**config.mk**
```make
export PLATFORM = ihp-sg13g2
export DESIGN_NAME = full_adder_1bit
export DESIGN_NICKNAME = d
export VERILOG_FILES = /design/src/rtl/half_adder.sv /design/src/rtl/full_adder_1bit.sv
export SDC_FILE = /design/constraint.sdc
export NUM_CORES = 1
export LEC_CHECK = 0
export BUFFER_PORTS_ARGS = -buffer_cell sg13g2_buf_2
export CELL_PAD_IN_SITES_DETAIL_PLACEMENT = 1
export CELL_PAD_IN_SITES_GLOBAL_PLACEMENT = 1
export CORE_AREA = 20 20 83 86
export CTS_CLUSTER_DIAMETER = 120
export CTS_CLUSTER_SIZE = 6
export DETAILED_ROUTE_END_ITERATION = 7
export DIE_AREA = 0 0 103 106
export PLACE_DENSITY = 0.3
export SETUP_SLACK_MARGIN = 0.3
export SYNTH_ARGS = -nofsm -noshare
export SYNTH_HDL_FRONTEND = slang
export SYNTH_SLANG_ARGS = --single-unit
export TNS_END_PERCENT = 50
```
**constraint.sdc**
```tcl
create_clock -name clk -period 0.8 [get_ports clk]
set_clock_uncertainty 0.05 [all_clocks]
set_input_delay 0.12 -clock clk [delete_from_list [all_inputs] [get_ports clk]]
set_output_delay 0.12 -clock clk [all_outputs]
set_load 0.005 [all_outputs]
```
**src/rtl/half_adder.sv**
```systemverilog
// Half adder: s = a ^ b, c = a & b.
// Ports: a, b (addend bits) -> s (sum bit), c (carry bit).
// Purely combinational leaf cell; no clock, no reset.
module half_adder (
  input  logic a,
  input  logic b,
  output logic s,
  output logic c
);

  assign s = a ^ b;
  assign c = a & b;

endmodule

```
**src/rtl/full_adder_1bit.sv**
```systemverilog
// Single-bit full adder with combinational outputs and a registered stage that
// doubles as the carry state for bit-serial addition.
// Ports: clk, reset (sync, active-high), inp0/inp1 addend bits, cin external
//   carry-in, serial_en selects carry_q as carry-in; sum/carry combinational,
//   sum_q/carry_q registered one cycle late.
module full_adder_1bit (
  input  logic clk,
  input  logic reset,
  input  logic inp0,
  input  logic inp1,
  input  logic cin,
  input  logic serial_en,
  output logic sum,
  output logic carry,
  output logic sum_q,
  output logic carry_q
);

  logic cin_eff;
  logic ha0_s;
  logic ha0_c;
  logic ha1_c;
  logic sum_d;
  logic carry_d;

  // In serial mode the previous bit's carry feeds this bit.
  assign cin_eff = serial_en ? carry_q : cin;

  half_adder u_ha0 (
    .a (inp0),
    .b (inp1),
    .s (ha0_s),
    .c (ha0_c)
  );

  half_adder u_ha1 (
    .a (ha0_s),
    .b (cin_eff),
    .s (sum),
    .c (ha1_c)
  );

  // The two half-adder carries can never both be 1, so OR is exact.
  assign carry = ha0_c | ha1_c;

  always_comb begin
    sum_d   = sum;
    carry_d = carry;
  end

  always_ff @(posedge clk) begin
    if (reset) begin
      sum_q   <= 1'b0;
      carry_q <= 1'b0;
    end else begin
      sum_q   <= sum_d;
      carry_q <= carry_d;
    end
  end

endmodule

```
# After elaboration in Yosys (flattened, before gate mapping)
# Cells that the tools add are included.
[classes]
muxes = 1
bitwise = 5
[op_table]
columns = ["cell", "count"]
rows = [
  ["$and 1x1->1", 2],
  ["$xor 1x1->1", 2],
  ["$mux 1", 1],
  ["$or 1x1->1", 1],
]
[totals]
ff_bits = 2
input_bits = 6
output_inout_bits = 4

# Longest topological paths before layout
# Gate-level depths: netlist (run 1).
[logic_depth]
word_depth = 3
depth_mapped = 3
depth_no_buf = 3

# Modules after synthesis
# Synthesis (run 1) repeated with hierarchy kept, for this count alone.
[unflattened]
cells_unflattened = 11
hier_area_um2 = 197.8
[modules_own_cells]
columns = ["module", "instances", "cells_each", "area_each_um2", "seq_area_each_um2"]
rows = [
  ["full_adder_1bit", 1, 7, 150.6, 98.0],
  ["half_adder", 2, 2, 23.6, 0.0],
]

# Worst setup path after synthesis (run 1)
# Ideal clock, no wire load.
[synth_path]
kind = "reg-to-reg"
start = "reg carry_q"
end = "reg sum_q"
setup_time_ps = 120
arrival_ps = 510
required_ps = 630
setup_slack_ps = 121
stages_incl_launch_ff = 4
synth_period_minus_slack_ps = 679
path_cell_list = "dfrbpq_1 -> mux2_2 -> xnor2_1 -> nor2b_1"
[synth_via]
elab_chain_len = 2
[synth_rtl]
columns = ["element", "line", "source"]
rows = [
  ["from (decl)", "full_adder_1bit.sv:16", "output logic carry_q"],
  ["from (signal assigned)", "full_adder_1bit.sv:57", "carry_q <= carry_d;"],
  ["$mux 1", "full_adder_1bit.sv:27", "assign cin_eff = serial_en ? carry_q : cin;"],
  ["$xor 1x1->1", "half_adder.sv:11", "assign s = a ^ b;"],
  ["via sum", "full_adder_1bit.sv:13", "output logic sum,"],
  ["to (signal assigned)", "full_adder_1bit.sv:56", "sum_q <= sum_d;"],
  ["to (decl)", "full_adder_1bit.sv:15", "output logic sum_q,"],
]
# The timed path passes the listed nets, and every way through them passes these cells.
# A chain may end at the register's enable or synchronous reset.

# Final worst setup path (run 1)
[layout_path]
start = "reg carry_q"
end = "out carry"
[layout_via]
elab_chain_len = 3
[layout_rtl]
columns = ["element", "line", "source"]
rows = [
  ["$mux 1", "full_adder_1bit.sv:27", ""],
  ["$and 1x1->1", "half_adder.sv:12", "assign c = a & b;"],
  ["$or 1x1->1", "full_adder_1bit.sv:44", "assign carry = ha0_c | ha1_c;"],
  ["to (decl)", "full_adder_1bit.sv:14", "output logic carry,"],
]
# Every way passes these cells.

==> metrics, run 1 <==
status=finished, violations left; Pleak=213 nW; fmax=1.20 GHz; Layout Area Growth over Synthesis=68.5%; n_diodes=0; Worst-Margin Slew=109 ps; hold-fix buffers at CTS=0; core area=approximately 0.0038 mm2; Final WS setup=-36.6 ps; post-synthesis sequential area ratio=0.500; synthesized area per cell=17.8 um2; FF-to-FF path depth=4; multi-input gate area in the final layout=about 94 um2; # Taps=0; Mapped Area=roughly 200 um2; Via density=approximately 4.5; Max Used Layer=Metal3; total number of yosys warnings=1; fraction of layout cells with a size suffix above 1=0.538; critical path required time=630 ps; RD Place Congestion=about 0.53; H-tree lvl count=1; max_cap viols=0; first-pass GRT wire length=about 990 um; Slew Viols, Final=0; maximum clock path buffer count=2; Clock Latency Late Sink=roughly 120 ps; post-route antenna net violation count=0; largest net degree at the start of global routing=4; CP Capture Type=primary output; fin crit period=837 ps; Critical Path Source=carry_q$_SDFF_PP0_; Metal4 routed WL=0 um; worst setup path end=carry; Synth Register Bits=2; Reg2Reg Setup Slack=20 ps; Worst EP arrival=between 600 and 700 ps; gate count after technology mapping=11; clock-pin slew on the worst setup and hold paths=20 ps; total number of vias=116; Pwr per Cell Area=around 960 mW/mm2; endpoints failing setup=2; Die Area=0.0109 mm2; CTS tree=done; initial DRC count=1; Crit Path Max Fanout=2; failing checks=negative setup slack; Num CTS Buffers=3; initial core utilization=0.0519; initial antenna violation count=0; clk root buf=buf_2; CP Launch Type=flop; grt ovf=0; final setup TNS=-53.4 ps; final hold violation count=0; Fill cells=299; Post-Route WL=~700 um; DRC viols=0; reg2reg start=carry_q$_SDFF_PP0_; total track usage=0.0100; clock tree sinks=2; vias in the first global route=157; VDD IR max=0.000750 V; RSZ-0062 raised after global routing=true; Die X=103 um; port bufs=9; final net count=34; Pre-antenna DRT Iters=2; Distinct cells, synth=8; Placed Area=between 200 and 300 um2; post-route cell area=between 300 and 400 um2; chip height=106 um; FF/Latch Area=98.0 um2; max-fanout violation count=0; Metal2 wire length=166 um; capturing point of the worst reg2reg path=sum_q$_SDFF_PP0_; Rows=16; WL/cell=27.2 um; Metal3 wire len=between 500 and 600 um; Tcrit/Tclk final=1.05; Setup CP Type=reg -> out; slew margin rel.=0.956; IO Count=10; worst min-delay path category=in -> reg
[cells in the mapped netlist]
library cell	n	area share
dfrbpq_1	2	0.50
nand2_1	2	0.074
xnor2_1	2	0.15
a21oi_1	1	0.046
mux2_2	1	0.10
nor2b_1	1	0.046
o21ai_1	1	0.046
tiehi	1	0.037
[state kept, by name, indices dropped and copies added (netlist names)]
register  flops
carry_q       1
sum_q         1
[report_power, final]
group / total, W / switching, W / internal [W]
sequential: 0.000149 / 0.00000162 / 0.000147
clock: 0.000104 / 0.0000311 / 0.0000725
combinational: 0.0000645 / 0.0000270 / 0.0000375
total: 0.000317 / 0.0000597 / 0.000257
[worst min-delay path by stage]
stage	startpoint	endpoint	cells after the start
3_5_place_dp	reset	carry_q$_SDFF_PP0_	2
2_1_floorplan	reset	carry_q$_SDFF_PP0_	1
3_3_place_gp	reset	carry_q$_SDFF_PP0_	2
5_1_grt	reset	carry_q$_SDFF_PP0_	2
4_1_cts	reset	carry_q$_SDFF_PP0_	2
6_report	reset	sum_q$_SDFF_PP0_	2
[critical path, cell delays in order (launching register included)]
cell      delay, ps
dfrbpq_1        170
mux2_2          140
o21ai_1          60
nand2_1          80
buf_2            90
[per-stage QoR]
stage	setup slack (ps)	hold slack, ps	total power [W]	util	cells
floorplan	130	123	0.000172	-	12
global route	-102	70.7	0.000336	0.0875	26
finish	-36.6	73.2	0.000317	0.0875	26
global placement	55.8	194	0.000204	0.0755	21
CTS	-70.1	69.9	0.000322	0.0875	26
detailed placement	21.7	198	0.000206	0.0755	21
[cells by family (layout without fill, tap and decap cells)]
logic type             count (synthesis)  in the layout  share of synthesized area
AND/OR/NAND/NOR                        3              3                      0.120
AO/OA/AOI/OAI                          2              2                     0.0926
XOR/XNOR                               2              2                      0.148
flip-flops                             2              2                      0.500
other                                  1              2                     0.0370
multiplexers                           1              1                      0.102
buffers and inverters                  0             14                          0
[layer usage]
layer   vias to the layer above  GRT usage
Metal5                        -          0
Metal4                        0          0
Metal3                        0     0.0273
Metal2                       51    0.00966
Metal1                       65          -
[area by class of cell]
cell class / count / share of cell area
Timing Repair Buffer: 11 / 0.291
Tie cell: 2 / 0.0440
Sequential cell: 2 / 0.297
Clock buffer: 3 / 0.0824
Multi-Input combinational cell: 8 / 0.286
[timing repair]
| item | CTS | global route |
|---|---|---|
| gates cloned | 0 | 0 |
| resized for setup | 1 | 0 |
| setup buffers | 2 | 0 |
| setup endpoints to repair | 6 | 6 |
| pin swaps | 1 | 1 |
[cells in the final DEF (no fill, tap or decap), drive strengths merged]
cell and count:
nand2 2, o21ai 1, mux2 1, dfrbpq 2, xnor2 2, nor2b 1
buf 14, tiehi 2, a21oi 1
(Power assumes the default switching activity.)
==> run 2: changes to the inputs <==
- CELL_PAD_IN_SITES_DETAIL_PLACEMENT: 1 -> default
- CELL_PAD_IN_SITES_GLOBAL_PLACEMENT: 1 -> default
- MAX_ROUTING_LAYER: default -> Metal4
==> run 2 against run 1 <==
Effect of this change:
- the flow still finishes with violations (negative setup slack)
- fmax shrank 0.79%
- via count increased by 4.3%
- non-clock buffer count grew 4
- critical path type unchanged
- combinational power is 4.5% higher
- first-iteration DRC count rose to 5.0 times the previous value
- routed wire length is 3.8% lower
- hold slack worse by 10 ps
- flip-flop and latch count stayed put
- count of clock-buffer cells in the layout is the same
- largest power group unchanged
- register-to-register slack worse by 20 ps
- critical path depth unchanged
==> metrics, run 2 (same netlist as run 1, synthesis figures left out) <==
H-tree lvl count=1 (unchanged); final hold violation count=0 (unchanged); WHS=62.7 ps (-10.5 ps); Tcrit/Tclk final=1.05 (+0.00837); VDD IR max=0.00165 V (+120%); largest net degree at the start of global routing=4 (unchanged); final net count=38 (+12%); total track usage=0.0133 (+0.00325); chip height=106 um (unchanged); Final WS setup=-43.3 ps (-6.69 ps); initial DRC count=5 (+4); Pwr per Cell Area=905 mW/mm2 (-5.7%); commonest cells after routing, fill and taps aside=12 x buf_2, 6 x buf_1; failing checks=negative setup slack; grt ovf=0 (unchanged); slew margin rel.=0.956 (about the same); critical path required time=630 ps (about the same); cell total after placement=21 (unchanged); initial core utilization=0.0519 (unchanged); endpoints failing setup=3 (+1); fin crit period=843 ps (+6.69 ps); vias in the first global route=150 (-4.5%); clk root buf=buf_2; port bufs=9 (unchanged); core area=0.00377 mm2 (unchanged); CP Capture Type=primary output; Layout Area Growth over Synthesis=81.5%; RD Place Congestion=0.650 (+23%); Worst EP arrival=670 ps (about the same); Slew Viols, Final=0 (unchanged); RSZ-0062 raised after global routing=true; status=finished, violations left; Fill cells=307 (+2.7%); n_diodes=0 (unchanged); Clock Latency Late Sink=130 ps (about the same); maximum clock path buffer count=2 (unchanged); clock tree sinks=2 (unchanged); Setup CP Type=reg -> out; Total Power=0.000322 W (+1.5%); # Taps=0 (unchanged); Rows=16 (unchanged); IO Count=10 (unchanged); Layout Cells excl Fill=30 (+15%); Pre-antenna DRT Iters=2 (unchanged); fmax=1.19 GHz (-0.79%); most common cell after layout, fill and taps aside=buf_2; Num CTS Buffers=3 (unchanged); Worst-Margin Slew=111 ps (+1.50 ps); clock-pin slew on the worst setup and hold paths=20 ps (about the same); post-route antenna net violation count=0 (unchanged); Via density=4.03 (-9.6%); total number of vias=121 (+4.3%); DRC viols=0 (unchanged); WL/cell=22.6 um (-17%); first-pass GRT wire length=892 um (-9.5%); max-fanout violation count=0 (unchanged); CTS tree=done; max_cap viols=0 (unchanged); initial antenna violation count=0 (unchanged); Die Area=0.0109 mm2 (unchanged); fraction of layout cells with a size suffix above 1=0.433 (-0.105); Die X=103 um (unchanged); worst min-delay path category=in -> reg; CP Launch Type=flop; Pleak=212 nW (-0.76%); biggest regs=carry_q (1), sum_q (1); Post-Route WL=679 um (-3.8%); Crit Path Max Fanout=2 (unchanged)
[run 2: cell types whose count changed in the layout (fill, tap and decap cells not counted), sizes merged]
cell | before | now
buf | 14 | 18
[run 2: worst paths after layout]
check                                     endpoint               start  cells past startpoint  slack (ps)
worst max-delay path                         carry  carry_q$_SDFF_PP0_                      4         -40
worst min register to register    sum_q$_SDFF_PP0_  carry_q$_SDFF_PP0_                      4         500
worst min-delay path            carry_q$_SDFF_PP0_               reset                      2          60
worst max register to register  carry_q$_SDFF_PP0_  carry_q$_SDFF_PP0_                      6           0
[run 2: cell type report]
cell class              instances  area [um2]  share of cell area
clock buffers                   3        27.2              0.0765
multi-input cells               8        90.7               0.255
flip-flops and latches          2        98.0               0.276
tie cells                       2        14.5              0.0408
repair buffers                 15         125               0.352
[run 2: per-layer routing]
metal,global-route usage,wire (um),vias to the layer above
Metal3,0.0240,511,0
Metal2,0.0115,167,48
Metal4,0,0,0
Metal1,-,-,73
Metal5,-,0,-
[run 2: stage by stage]
| step | util | instance area, um2 | setup TNS (ps) | worst slack [ps] |
|---|---|---|---|---|
| 3_3_place_gp | 0.0755 | 285 | 0 | 29.3 |
| 5_1_grt | 0.0942 | 356 | -260 | -92.1 |
| 2_1_floorplan | - | 203 | 0 | 130 |
| 3_5_place_dp | 0.0755 | 285 | 0 | 36.4 |
| 4_1_cts | 0.0923 | 348 | -74.2 | -43.4 |
| 6_report | 0.0942 | 356 | -82.2 | -43.3 |
[run 2: where the power goes]
part           switching (W)  internal, W   total, W
Clock              0.0000327    0.0000726   0.000105
Sequential        0.00000184     0.000147   0.000149
Combinational      0.0000282    0.0000392  0.0000674
[run 2: what timing repair did]
item,4_1_cts,5_1_grt
endpoints found under the setup margin,6,6
gates resized for setup,0,0
hold buffers,0,0
pin swaps,1,1
setup buffers,5,1
[run 2: critical path, stage by stage, from the launching register on]
cell	delay, ps
dfrbpq_1	170
mux2_2	140
o21ai_1	60
nand2_1	80
buf_2	90
